## src/rtl/multdiv_pkg.sv

```systemverilog
// multdiv_pkg: shared definitions for the multiply/divide unit.
//   WIDTH  operand/result width
//   NMUL   multiply iterations (16 with MULTDIV_BOOTH4_EN defined, else 32)
//   NDIV   divide iterations
//   state_e  controller states
package multdiv_pkg;

    localparam int unsigned WIDTH = 32;
    localparam int unsigned NDIV  = 32;
`ifdef MULTDIV_BOOTH4_EN
    localparam int unsigned NMUL  = 16;
`else
    localparam int unsigned NMUL  = 32;
`endif
    localparam int unsigned CNTW  = 6;

    typedef enum logic [1:0] {
        IDLE = 2'd0,
        MUL  = 2'd1,
        DIV  = 2'd2,
        DONE = 2'd3
    } state_e;

endpackage

```

## src/rtl/multdiv_div_step.sv

```systemverilog
// multdiv_div_step: one combinational restoring-division iteration on
// unsigned magnitudes.
//   rem_i     partial remainder (always < divisor_i for a nonzero divisor)
//   quo_i     dividend bits still to shift in (MSB first); quotient bits
//             enter at the LSB
//   divisor_i divisor magnitude
//   rem_o     updated partial remainder
//   quo_o     shifted dividend/quotient register
module multdiv_div_step
    import multdiv_pkg::*;
(
    input  logic [WIDTH-1:0] rem_i,
    input  logic [WIDTH-1:0] quo_i,
    input  logic [WIDTH-1:0] divisor_i,
    output logic [WIDTH-1:0] rem_o,
    output logic [WIDTH-1:0] quo_o
);

    logic [WIDTH:0] shifted;
    logic [WIDTH:0] diff;
    logic           qbit;

    // 33-bit trial subtract: bit WIDTH set means the trial went negative.
    assign shifted = {rem_i, quo_i[WIDTH-1]};
    assign diff    = shifted - {1'b0, divisor_i};
    assign qbit    = ~diff[WIDTH];
    assign rem_o   = qbit ? diff[WIDTH-1:0] : shifted[WIDTH-1:0];
    assign quo_o   = {quo_i[WIDTH-2:0], qbit};

endmodule

```

## src/rtl/multdiv_unit.sv

```systemverilog
// multdiv_unit: iterative signed 32-bit multiply (Booth) and divide.
//   clock           rising-edge clock
//   reset           asynchronous active-high reset
//   data_operandA   multiplicand / dividend (signed)
//   data_operandB   multiplier / divisor (signed)
//   ctrl_MULT       start multiply (priority over ctrl_DIV)
//   ctrl_DIV        start divide
//   data_result     product[31:0] or quotient, held until next start
//   data_exception  multiply overflow, divide-by-zero or MIN/-1
//   data_resultRDY  one-cycle result strobe
// Define MULTDIV_BOOTH4_EN for radix-4 Booth (16-cycle multiply);
// default is radix-2 Booth (32-cycle multiply).
module multdiv_unit
    import multdiv_pkg::*;
(
    input  logic             clock,
    input  logic             reset,
    input  logic [WIDTH-1:0] data_operandA,
    input  logic [WIDTH-1:0] data_operandB,
    input  logic             ctrl_MULT,
    input  logic             ctrl_DIV,
    output logic [WIDTH-1:0] data_result,
    output logic             data_exception,
    output logic             data_resultRDY
);

    state_e             state_q, state_d;
    logic [CNTW-1:0]    cnt_q, cnt_d;
    logic [2*WIDTH-1:0] mcand_q, mcand_d;
    logic [WIDTH:0]     mplier_q, mplier_d;
    logic [2*WIDTH-1:0] prod_q, prod_d;
    logic [WIDTH-1:0]   rem_q, rem_d;
    logic [WIDTH-1:0]   quo_q, quo_d;
    logic [WIDTH-1:0]   divisor_q, divisor_d;
    logic               sdiff_q, sdiff_d;
    logic               dz_q, dz_d;
    logic               dovf_q, dovf_d;
    logic [WIDTH-1:0]   result_q, result_d;
    logic               exc_q, exc_d;

    logic [2*WIDTH-1:0] booth_add;
    logic [2*WIDTH-1:0] prod_next;
    logic [WIDTH-1:0]   step_rem, step_quo;
    logic [WIDTH-1:0]   a_mag, b_mag;

    assign a_mag = data_operandA[WIDTH-1] ? -data_operandA : data_operandA;
    assign b_mag = data_operandB[WIDTH-1] ? -data_operandB : data_operandB;

    multdiv_div_step u_step (
        .rem_i     (rem_q),
        .quo_i     (quo_q),
        .divisor_i (divisor_q),
        .rem_o     (step_rem),
        .quo_o     (step_quo)
    );

    always_ff @(posedge clock or posedge reset) begin
        if (reset) begin
            state_q   <= IDLE;
            cnt_q     <= '0;
            mcand_q   <= '0;
            mplier_q  <= '0;
            prod_q    <= '0;
            rem_q     <= '0;
            quo_q     <= '0;
            divisor_q <= '0;
            sdiff_q   <= 1'b0;
            dz_q      <= 1'b0;
            dovf_q    <= 1'b0;
            result_q  <= '0;
            exc_q     <= 1'b0;
        end else begin
            state_q   <= state_d;
            cnt_q     <= cnt_d;
            mcand_q   <= mcand_d;
            mplier_q  <= mplier_d;
            prod_q    <= prod_d;
            rem_q     <= rem_d;
            quo_q     <= quo_d;
            divisor_q <= divisor_d;
            sdiff_q   <= sdiff_d;
            dz_q      <= dz_d;
            dovf_q    <= dovf_d;
            result_q  <= result_d;
            exc_q     <= exc_d;
        end
    end

    always_comb begin
        state_d   = state_q;
        cnt_d     = cnt_q;
        mcand_d   = mcand_q;
        mplier_d  = mplier_q;
        prod_d    = prod_q;
        rem_d     = rem_q;
        quo_d     = quo_q;
        divisor_d = divisor_q;
        sdiff_d   = sdiff_q;
        dz_d      = dz_q;
        dovf_d    = dovf_q;
        result_d  = result_q;
        exc_d     = exc_q;
        booth_add = '0;
        prod_next = prod_q;

        case (state_q)
            MUL: begin
                // Booth digit times the multiplicand already scaled by its
                // weight; mplier_q[0] holds the previously consumed bit.
`ifdef MULTDIV_BOOTH4_EN
                case (mplier_q[2:0])
                    3'b001, 3'b010: booth_add = mcand_q;
                    3'b011:         booth_add = mcand_q << 1;
                    3'b100:         booth_add = -(mcand_q << 1);
                    3'b101, 3'b110: booth_add = -mcand_q;
                    default:        booth_add = '0;
                endcase
                mcand_d  = mcand_q << 2;
                mplier_d = mplier_q >> 2;
`else
                case (mplier_q[1:0])
                    2'b01:   booth_add = mcand_q;
                    2'b10:   booth_add = -mcand_q;
                    default: booth_add = '0;
                endcase
                mcand_d  = mcand_q << 1;
                mplier_d = mplier_q >> 1;
`endif
                prod_next = prod_q + booth_add;
                prod_d    = prod_next;
                cnt_d     = cnt_q + 1'b1;
                if (cnt_q == CNTW'(NMUL - 1)) begin
                    state_d  = DONE;
                    cnt_d    = '0;
                    result_d = prod_next[WIDTH-1:0];
                    exc_d    = !((&prod_next[2*WIDTH-1:WIDTH-1]) ||
                                 (~|prod_next[2*WIDTH-1:WIDTH-1]));
                end
            end
            DIV: begin
                rem_d = step_rem;
                quo_d = step_quo;
                cnt_d = cnt_q + 1'b1;
                if (cnt_q == CNTW'(NDIV - 1)) begin
                    state_d  = DONE;
                    cnt_d    = '0;
                    result_d = dz_q ? '0 : (sdiff_q ? -step_quo : step_quo);
                    exc_d    = dz_q | dovf_q;
                end
            end
            DONE:    state_d = IDLE;
            default: ;
        endcase

        // A start in any state aborts the current operation.
        if (ctrl_MULT) begin
            state_d  = MUL;
            cnt_d    = '0;
            mcand_d  = {{WIDTH{data_operandA[WIDTH-1]}}, data_operandA};
            mplier_d = {data_operandB, 1'b0};
            prod_d   = '0;
        end else if (ctrl_DIV) begin
            state_d   = DIV;
            cnt_d     = '0;
            rem_d     = '0;
            quo_d     = a_mag;
            divisor_d = b_mag;
            sdiff_d   = data_operandA[WIDTH-1] ^ data_operandB[WIDTH-1];
            dz_d      = (data_operandB == '0);
            dovf_d    = (data_operandA == {1'b1, {(WIDTH-1){1'b0}}}) &&
                        (data_operandB == '1);
        end
    end

    assign data_result    = result_q;
    assign data_exception = exc_q;
    assign data_resultRDY = (state_q == DONE);

endmodule

```

## config.mk

```make
export PLATFORM = asap7
export DESIGN_NAME = multdiv_unit
export DESIGN_NICKNAME = d
export VERILOG_FILES = /design/src/rtl/multdiv_pkg.sv /design/src/rtl/multdiv_div_step.sv /design/src/rtl/multdiv_unit.sv
export SDC_FILE = /design/constraint.sdc
export NUM_CORES = 1
export LEC_CHECK = 0
export BUFFER_PORTS_ARGS = -buffer_cell BUFx4_ASAP7_75t_R
export CAP_MARGIN = 20
export CORE_MARGIN = 1
export CORE_UTILIZATION = 40
export CORNER = BC
export CTS_CLUSTER_SIZE = 24
export DETAILED_ROUTE_END_ITERATION = 8
export GPL_TIMING_DRIVEN = 0
export SKIP_CTS_REPAIR_TIMING = 1
export SLEW_MARGIN = 10
export SYNTH_ARGS = -nofsm -noshare
export SYNTH_HDL_FRONTEND = slang
export SYNTH_SLANG_ARGS = --single-unit
```

## constraint.sdc

```tcl
# times in ps, capacitances in fF
create_clock -name clock -period 680 [get_ports clock]
set_clock_uncertainty 15 [all_clocks]
set_input_delay 34 -clock clock [delete_from_list [all_inputs] [get_ports clock]]
set_output_delay 34 -clock clock [all_outputs]
set_load 1 [all_outputs]
```

## Word level (Yosys, flattened, before mapping)

Index checks and enable logic that the tools add are counted.

- Add/sub/neg operators: 7
- Divide/modulo/power cells: 0
- Bitwise operators: 4
- Reductions and logical operators: 15
- Shift operators: 0
- Mux-type cells: 33
- Order comparisons: 0
- Eq/ne operators: 11
- Multiply operators: 0

Operator list:

| cell | count |
|---|---|
| 32-bit two-way mux | 13 |
| 64-bit two-way mux | 5 |
| 64-bit one-hot mux with 2 select lines | 1 |
| 32-bit negator | 3 |
| 33-bit two-way mux | 2 |
| 64-bit adder | 1 |
| 32-bit equality test, second input constant | 2 |
| 64-bit negator | 1 |
| 32-bit one-hot mux with 2 select lines | 1 |
| 33-bit AND reduction | 1 |
| 33-bit OR reduction | 1 |
| 33-bit by 32-bit subtractor with 33-bit output | 1 |
| 32-bit zero test | 1 |
| 6-bit two-way mux | 4 |
| 6-bit by 1-bit adder with 6-bit output, second input constant | 1 |
| 2-bit equality test, second input constant | 3 |
| 6-bit by 5-bit equality test with 1-bit output, second input constant | 1 |
| 2-bit two-way mux | 3 |
| 2-bit by 1-bit equality test with 1-bit output, second input constant | 2 |
| 2-bit inequality test, second input constant | 2 |
| 4-bit by 1-bit inequality test with 1-bit output, second input constant | 1 |
| 2-bit one-hot mux with 2 select lines | 1 |
| 2-bit AND reduction | 2 |
| 2-bit nonzero test | 2 |
| 12 further kinds | 15 |

- Logic and storage cells: 83
- Register bits: 301
- Bits in writable memories: 0
- Input bits: 68
- Bits in read-only memories: 0
- Memories: 0
- Output and inout bits: 34
- Latch bits: 0

## Depth between registers and ports, before layout

Gate-level depths: netlist of the first run.

- Word-level depth: 10
- Gate-level depth with buffers: 23
- Gate-level depth less buffers: 22

## Modules after synthesis

Synthesis of the first run repeated with hierarchy kept, for this count alone.

- Cell total of the unflattened synthesis: 3846
- Area total of the unflattened synthesis: 477.043 um2

By module, submodules not included:

| module | instances | cells an instance | area an instance (um2) | seq. area each (um2) |
|---|---|---|---|---|
| multdiv_unit | 1 | 3358 | 424.540 | 114.103 |
| multdiv_div_step | 1 | 488 | 52.503 | 0.000 |

## Worst setup path before layout of the first run

OpenSTA, ideal clock, no wires.

- Path type: flip-flop to flip-flop
- Start: reg mplier_q[1]
- End: reg exc_q (netlist: data_exception)
- Clock period less this slack: 590.6 ps
- Stages on the path, launching flop included: 23
- Data arrival time: 568.7 ps
- Setup time: 7.0 ps
- Required time: 658.0 ps
- Buffers on the path: 4
- Path slack: 89.4 ps
- Path through: DFFASRHQNx1 BUFx2 XNOR2x2 BUFx2 BUFx2 BUFx2 OR3x1 FAx1 NOR2x1 OA221x2 OA31x2 OA21x2 OA21x2 OA211x2 OR3x1 OA211x2 XNOR2x2 OR4x1 OR5x1 OR5x1 NOR3x1 AND5x2 NOR3x2

- Longest elaborated chain between the ends: 10
- Elaborated cells on any way between the ends: 12
- Classes of those cells: 1 x add/sub; 2 x eq/ne; 4 x mux; 5 x reduce/logical

Ends and longest elaborated chain:

| element | line | RTL |
|---|---|---|
| start: declaration | multdiv_unit.sv:30 | `logic [WIDTH:0] mplier_q, mplier_d;` |
| start signal: assignment | multdiv_unit.sv:76 | `mplier_q <= mplier_d;` |
| 2-bit equality test or 2-bit by 1-bit equality test with 1-bit output (tied branches) | multdiv_unit.sv:121 | `case (mplier_q[1:0])` |
| 64-bit one-hot mux with 2 select lines * | multdiv_unit.sv:121 |  |
| 64-bit two-way mux * | multdiv_unit.sv:106 | `case (state_q)` |
| 64-bit adder * | multdiv_unit.sv:129 | `prod_next = prod_q + booth_add;` |
| 33-bit OR reduction | multdiv_unit.sv:137 | `(~\|prod_next[2*WIDTH-1:WIDTH-1]));` |
| 1-bit zero test | multdiv_unit.sv:137 |  |
| 1-bit logical OR * | multdiv_unit.sv:136 | `exc_d = !((&prod_next[2*WIDTH-1:WIDTH-1]) \|\|` |
| 1-bit zero test * | multdiv_unit.sv:136 |  |
| 1-bit two-way mux * | multdiv_unit.sv:132 | `if (cnt_q == CNTW'(NMUL - 1)) begin` |
| 1-bit one-hot mux with 2 select lines * | multdiv_unit.sv:106 |  |
| end signal: assignment | multdiv_unit.sv:71 | `exc_q <= 1'b0;` |
| end signal: assignment | multdiv_unit.sv:85 | `exc_q <= exc_d;` |
| end: declaration | multdiv_unit.sv:39 | `logic exc_q, exc_d;` |

Every way passes the cells marked *; elsewhere a longest branch is shown, timed or not. The select of a mux whose other input is x is not followed.
A chain may end at the register's enable or synchronous reset.

## Worst setup path in the final report of the first run

Ends and elaborated chain as after synthesis.

==> results of run 1 <==
[through the flow]
stage	util, %	hold slack, ps	TNS, ps
2_1_floorplan	-	21.3	0
3_3_place_gp	43.3	24.4	-41643
3_5_place_dp	43.5	24.8	0
4_1_cts	44.3	-49.1	-3.95
5_1_grt	45.7	0.258	0
6_report	45.7	2.29	0
[worst reg2reg max path: stages (launching register included)]
cell and delay, ps:
DFFASRHQNx1 52, INVx1 14, BUFx2 26, NAND2x1 21, BUFx2 34, BUFx2 46
OA21x2 32, FAx1 30, NOR2x1 18, OA221x2 28, OA31x2 21, OA21x2 23
OA31x2 25, OA211x2 33, OA21x2 27, OA21x2 23, XNOR2x1 20, OR4x1 27
OR5x1 32, OR5x1 36, NOR3x1 13, AND5x2 36, NOR3x2 15
[layer usage]
metal	up-vias	GRT usage, %	part of all wire [%]	routed length (um)
M3	2880	26.5	48	6990
M7	-	0	0.062	9
M5	14	1.77	2.0	294
M4	244	3.90	12	1790
M6	4	0.171	0.21	31
M1	13300	-	-	-
M2	21800	32.5	37	5340
[final cells by class]
type                            count  area, sq um
Buffer                            239         18.1
Tie cell                          301         13.2
Clock buffer                       27         6.95
Inverter                          306         13.4
Timing Repair Buffer              325         28.3
Clock inverter                      7         1.41
Multi-Input combinational cell   2568          285
Sequential cell                   301          114
Fill cell                        5768          581
Tap cell                          303         8.84
[path summary, 6_finish.rpt]
check | from | to | slack (ps) | cells after the start
worst max-delay path | mplier_q[1] | data_exception | 26 | 22
worst min-delay path | ctrl_DIV | state_q[0] | 2 | 5
worst max register to register | mplier_q[1] | data_exception | 26 | 22
worst min register to register | data_result[20] | data_result[20] | 25 | 1
max in group asynchronous | reset | prod_q[42] | 492 | 9
min in group asynchronous | reset | cnt_q[1] | 5 | 6
[cell usage in the layout, fill, tap and decap left out, drive strengths merged, types with 132 or more instances in the layout]
master	netlist	layout
INV	306	310
AND3	170	170
AND2	132	132
NAND2	237	237
BUF	242	591
OR3	164	164
OA21	207	207
AO21	348	348
XNOR2	211	211
TIEHI	1	301
DFFASRHQN	301	301
OA211	229	229
[cells in the mapped netlist (50+ instances only)]
master	n
AND2x2	132
AND3x1	167
AND4x1	131
AND5x1	50
AO21x1	347
BUFx2	226
DFFASRHQNx1	301
INVx1	306
MAJx2	69
NAND2x1	237
NOR2x1	57
OA211x2	229
OA21x2	207
OAI21x1	105
OR2x2	78
OR3x1	164
XNOR2x2	206
XOR2x2	51
[sequential cells by signal, summed over array words and instances (netlist names)]
name            cells
data_result        32
dovf_q              1
dz_q                1
divisor_q          32
prod_q             64
state_q             2
sdiff_q             1
data_exception      1
quo_q              32
rem_q              32
mplier_q           33
mcand_q            64
cnt_q               6
[power by group]
part / total (uW) / internal (uW) / switching, uW
registers: 713 / 608 / 105
clock network: 571 / 295 / 276
logic: 1550 / 746 / 802
total: 2830 / 1650 / 1180
[cells by family after synthesis]
kind of cell,after synthesis,synth area share (%)
simple gates,1131,25.1
compound gates,1103,29.1
buf+inv,548,7.34
flops,301,26.5
xor+xnor,262,9.76
fa+ha+maj,72,2.24
other cells,1,0.0101
==> results.toml, run 1 <==
[run_status]
outcome = "complete, no violations"

[synth]
async_flop_share_pct = 100
syn_area_sq_um = 431
synth.area.top_cells = "DFFASRHQNx1 (26%), XNOR2x2 (7.7%), AO21x1 (7.0%)"
avgSynthCellArea_sq_um = 0.126
ys_ff_latch = 301
synthCells = 3418
synth_top_area_share_pct = 26.5
ys_seq_area_share_pct = 26.5
yosysTopAreaCell = "DFFASRHQNx1"
yosysWarnings = 1
ys_dominant_reg_cell = "DFFASRHQNx1"
synth_cell_types = 50

[power_and_ir_drop]
ir_drop_uv = 3510
power.leakage_uw = 0.287
powerDensity_mw_per_mm2 = 5780
p_total_uw = 2830

[critical_path]
max_stage_delay_ps = 52
path_common_cell = "OA21x2"
cp_slowest_cell = "DFFASRHQNx1"
critical_path_arrival_ps = 705
worstSetupEndpointType = "register"
critPathRequiredTime_ps = 731
worstPathMaxFanout = 19
crit_type = "register to register"
cp_num_buf_inv = 4
cp_top_family = "compound AO/OA/AOI/OAI gates"
path_cells = "INVx1 -> BUFx2 -> NAND2x1 -> BUFx2 -> BUFx2 -> OA21x2 -> FAx1 -> NOR2x1 -> OA221x2 -> OA31x2 -> OA21x2 -> OA31x2 -> OA211x2 -> OA21x2 -> OA21x2 -> XNOR2x1 -> OR4x1 -> OR5x1 -> OR5x1 -> NOR3x1 -> AND5x2 -> NOR3x2"
start_kind = "register"

[layout]
instances_no_fill = 4377
n_antenna_cell = 0
drive_gt1_share_pct = 40.4
area_growth_pct = 13.5
design_area_sq_um = 490
nets = 4133

[timing]
slew_violations = 0
setup_viol = 0
worst_slack_ps = 26.4
min_period_ps = 654
maxSlewHeadroom_pct = 56.1
rsz0062_at_grt = "false"
hold_viol = 0
fmax_ghz = 1.53
post-route-period-util_pct = 96.1
tightestPinTransition_ps = 140

[route]
num_vias = 38200
drt_iter0_drc = 1046
drtPass1Iterations = 8
via_per_inst = 8.74
drc_errors = 0
drt-total-wl_mm = 14.5
ant_nets = 0
wl_per_cell_um = 3.30

[grt]
track_usage_pct = 13.3
grt_pass1_wl_mm = 19.8
grt_overflow = 0
grt_pass1_vias = 30800
grt_max_degree = 49

[floorplan]
die_x_um = 34.8
coreArea_sq_mm = 0.00107
core.rowCount = 121
die_y_um = 34.8
io-pin-count = 102
start_util_pct = 40.3
die_area_sq_mm = 0.00121

[clock_network]
cts_tree = "done"
insertion_delay_ps = 76
clkTransAtPathRegs_ps = 15
cts-root-buf = "BUFx8"
cts.sinks = 301
cts_buffer_depth = 3
h-tree-depth = 1
cts_made_buffers = 20

[placed_design]
dp_hpwl_mm = 11.1
placed_area_sq_um = 465
gp_congestion = 0.631
place_ws_ps = 2.81
io_buffers = 98
place_inst = 4126

[job]
maxCapViolations = 0

[worst_hold_path]
hp-class = "input port to register"
(Power assumes the default switching activity.)
==> run 2, diff against run 1 <==
RECOVER_POWER = 25   (was unset)
==> run 2 against run 1 <==
Die area is the same. First-iteration DRC count grew 7.6%. Sequential power is essentially flat. Utilization shrank 0.12 points. Register-to-register slack gained 2 ps. Via count shrank 0.49%. Critical path type unchanged. Critical endpoint unchanged.
==> results.toml, run 2 (synthesis results as in run 1) <==
[job]
maxCapViolations = 0

[layout]
top_regs = "mcand_q x64, prod_q x64, mplier_q x33"
drive_gt1_share_pct = 40.4
area_growth_pct = 13.3
layout_common_cells = "BUFx2 (450), AO21x1 (347), INVx1 (306)"
instances_no_fill = 4377
n_antenna_cell = 0
nets = 4133
final_common_cell = "BUFx2"
fillCellCount = 5780

[clock_network]
cts.sinks = 301
cts_made_buffers = 20
cts-root-buf = "BUFx8"
cts_buffer_depth = 3
h-tree-depth = 1
insertion_delay_ps = 77
clkTransAtPathRegs_ps = 17
cts_tree = "done"

[floorplan]
start_util_pct = 40.3
core.rowCount = 121
die_area_sq_mm = 0.00121
io-pin-count = 102
coreArea_sq_mm = 0.00107
die_y_um = 34.8
die_x_um = 34.8

[route]
drt_iter0_drc = 1126
drtPass1Iterations = 4
num_vias = 38100
ant_nets = 0
wl_per_cell_um = 3.30
via_per_inst = 8.69
drt-total-wl_mm = 14.4
drc_errors = 0

[power_and_ir_drop]
power.leakage_uw = 0.285
ir_drop_uv = 3510
powerDensity_mw_per_mm2 = 5790

[timing]
maxSlewHeadroom_pct = 38.2
slew_violations = 0
rsz0062_at_grt = "false"
hold_viol = 0
tightestPinTransition_ps = 198
post-route-period-util_pct = 95.8
worst_slack_ps = 28.7
fmax_ghz = 1.54
min_period_ps = 651
setup_viol = 0

[placed_design]
gp_congestion = 0.631
place_ws_ps = 2.81
place_inst = 4126
dp_hpwl_mm = 11.1
io_buffers = 98

[grt]
grt_pass1_wl_mm = 19.8
grt_overflow = 0
grt_max_degree = 49
grt_pass1_vias = 30800
track_usage_pct = 13.3

[critical_path]
worstPathMaxFanout = 19
critical_path_arrival_ps = 703
crit_type = "register to register"
critPathRequiredTime_ps = 731
worstSetupEndpointType = "register"
start_kind = "register"

[run_status]
outcome = "complete, no violations"

[worst_hold_path]
hp-class = "input port to register"
run 2: per-stage QoR:
| step | area, sq um | TNS [ps] | utilization (%) | hold WS [ps] | power (uW) |
|---|---|---|---|---|---|
| 6_report | 488 | 0 | 45.6 | 1.33 | 2830 |
| 5_1_grt | 488 | 0 | 45.6 | 0.258 | 2900 |
| 4_1_cts | 474 | -3.95 | 44.3 | -49.1 | 2780 |
| 3_5_place_dp | 465 | 0 | 43.5 | 24.8 | 2210 |
| 3_3_place_gp | 463 | -41643 | 43.3 | 24.4 | 2220 |
| 2_1_floorplan | 444 | 0 | - | 21.3 | 1990 |
run 2: where the power goes:
group	total, uW	internal [uW]	switching, uW
registers	714	609	105
clock network	571	295	276
logic	1550	743	801
run 2: critical path, cell delays in order, from the launching register on:
cell and delay [ps]:
DFFASRHQNx1 52, INVx1 13, BUFx2 26, NAND2x1 19
BUFx2 33, BUFx2 45, OA21x2 29, FAx1 30
NOR2x1 18, OA221x2 28, OA31x2 21, OA21x2 22
OA31x2 24, OA211x2 32, OA21x2 26, OA21x2 21
XNOR2x1 20, OR4x1 26, OR5x1 32, OR5x1 36
NOR3x1 13, AND5x2 35, NOR3x2 12
run 2: per-layer routing:
layer | wire length [um] | up-vias | share of wire [%] | GRT usage, %
M7 | 9 | - | 0.062 | 0
M6 | 26 | 4 | 0.18 | 0.171
M5 | 294 | 8 | 2.0 | 1.77
M4 | 1800 | 260 | 12 | 3.90
M3 | 7000 | 2830 | 48 | 26.5
M2 | 5320 | 21700 | 37 | 32.5
M1 | - | 13300 | - | -
run 2: path summary, 6_finish.rpt:
path | start | to | slack, ps | cells past startpoint
setup / recovery | mplier_q[1] | data_exception | 29 | 22
hold / removal | ctrl_DIV | state_q[0] | 1 | 5
setup reg to reg | mplier_q[1] | data_exception | 29 | 22
hold reg to reg | data_result[20] | data_result[20] | 25 | 1
max in group asynchronous | reset | prod_q[42] | 402 | 9
min in group asynchronous | reset | rem_q[25] | 10 | 6
run 2: area by class of cell:
type / count / area [sq um] / share of cell area (%)
multi-input combinational: 2568 / 285 / 58.4
sequential: 301 / 114 / 23.4
timing repair buffer: 325 / 27.0 / 5.54
buffer: 239 / 18.1 / 3.70
inverter: 306 / 13.4 / 2.74
tie: 301 / 13.2 / 2.70
tap: 303 / 8.84 / 1.81
clock buffer: 27 / 6.95 / 1.42
clock inverter: 7 / 1.41 / 0.290
==> run 3, diff against run 2 <==
CORE_UTILIZATION = 64   (was 40)
PLACE_DENSITY = 0.84   (was unset)
==> run 3 against run 2 <==
The run now ends with negative hold slack unresolved. Register-to-register slack lost 13 ps. Routed wire length shrank 9.4%. Flip-flop and latch count is the same. Die area shrank 36%. Clock power shrank 3.7%. Via count grew 1.8%. Critical path type unchanged. Largest power group unchanged.
==> results.toml, run 3 (synthesis results as in run 1) <==
[route]
drt-total-wl_mm = 13.1
wl_m2_mm = 3.71
wl_m4_mm = 2.54
wl_m3_mm = 6.37
drtPass1Iterations = 5
wl_per_cell_um = 3.05
drc_errors = 0
via_per_inst = 9.01
num_vias = 38700
drt_iter0_drc = 1176
ant_nets = 0

[clock_network]
cts_tree = "done"
h-tree-depth = 1
cts_buffer_depth = 3
insertion_delay_ps = 75
cts.sinks = 301
clkTransAtPathRegs_ps = 21
cts_made_buffers = 19
cts-root-buf = "BUFx8"

[timing]
post-route-period-util_pct = 97.7
hold_viol = 1
setup_tns_ps = 0
fmax_ghz = 1.50
setup_viol = 0
rsz0062_at_grt = "false"
tightestPinTransition_ps = 183
timing.hold.ws_ps = -0.310
maxSlewHeadroom_pct = 43.0
min_period_ps = 664
slew_violations = 0

[power_and_ir_drop]
powerDensity_mw_per_mm2 = 5780
ir_drop_uv = 3430
power.leakage_uw = 0.285

[layout]
layout_common_cells = "BUFx2 (434), AO21x1 (347), INVx1 (306)"
nets = 4119
utilization_pct = 73.0
n_antenna_cell = 0
design_area_sq_um = 485
top_regs = "mcand_q x64, prod_q x64, mplier_q x33"
area_growth_pct = 12.5
drive_gt1_share_pct = 40.1
instances_no_fill = 4297
final_common_cell = "BUFx2"

[floorplan]
die_y_um = 28.0
die_area_sq_um = 782
core.rowCount = 95
die_x_um = 28.0
io-pin-count = 102
coreArea_sq_um = 665
start_util_pct = 64.9

[grt]
grt_pass1_vias = 31100
track_usage_pct = 18.3
grt_pass1_wl_mm = 18.1
grt_overflow = 0
grt_max_degree = 52

[worst_hold_path]
hp-start = "data_operandB[28]"
whs_path_depth = 5
hp-class = "input port to register"
hold_path_end = "dz_q"

[critical_path]
critical_path_arrival_ps = 712
start_kind = "register"
r2r-start = "mplier_q[1]"
critPathRequiredTime_ps = 727
r2r-end = "data_exception"
reg2reg_slack_ps = 16
crit_type = "register to register"
worstPathMaxFanout = 10
worstRegToRegCells = 23
worstSetupEndpointType = "register"

[job]
maxCapViolations = 0

[run_status]
outcome = "finished, violations left"
failed_checks = "negative hold slack"

[placed_design]
placed_area_sq_um = 464
dp_hpwl_mm = 9.99
place_inst = 4061
gp_congestion = 0.673
io_buffers = 98
==> run 3: area by class of cell <==
type                    instances  area, sq um
multi-input cells            2568          285
clock inverters                 8         1.09
tie cells                     301         13.2
flip-flops and latches        301          114
inverters                     306         13.4
plain buffers                 241         18.2
fillers                      3507          180
well taps                     238         6.94
clock buffers                  24         6.55
repair buffers                310         26.2
==> run 3: report_power, final <==
part           total, uW  switching [uW]  internal, uW
clock                550             268           281
sequential           712             104           608
combinational       1540             799           743
==> run 3: worst max-delay path by stage <==
stage,endpoint,slack [ps],cells after the start,from
2_1_floorplan,cnt_q[0],56,1,reset
3_3_place_gp,mplier_q[16],-173,2,reset
3_5_place_dp,data_exception,20,22,mplier_q[0]
4_1_cts,data_exception,18,22,mplier_q[0]
5_1_grt,data_exception,10,23,mplier_q[1]
6_report,data_exception,16,23,mplier_q[1]
==> run 3: layer usage <==
layer | global-route usage (%) | part of all wire (%)
M7 | 0.0567 | 0.0076
M6 | 0 | 0.038
M3 | 36.8 | 49
M5 | 3.54 | 3.5
M2 | 42.2 | 28
M4 | 7.25 | 19
==> run 3: worst max-delay path, cell delays in order, from the launching register on <==
cell	delay, ps
DFFASRHQNx1	52
INVx1	13
BUFx2	26
NAND2x1	19
BUFx2	32
BUFx2	35
BUFx2	37
OA21x2	25
FAx1	29
NOR2x1	17
OA221x2	27
OA31x2	20
OA21x2	21
OA21x2	20
OA211x2	30
OR3x1	23
OA211x2	27
XNOR2x2	23
OR4x1	26
OR5x1	34
OR5x1	37
NOR3x1	13
AND5x2	33
NOR3x2	13
==> run 3: stage by stage <==
step                      hold slack (ps)  worst slack [ps]  power (uW)
after detailed placement             24.5              19.9        2190
final                              -0.310              15.5        2800
after global routing                0.614              10.2        2850
after floorplan                      21.3              56.1        1990
after CTS                           -39.0              17.8        2730
after global placement               24.3              -173        2190
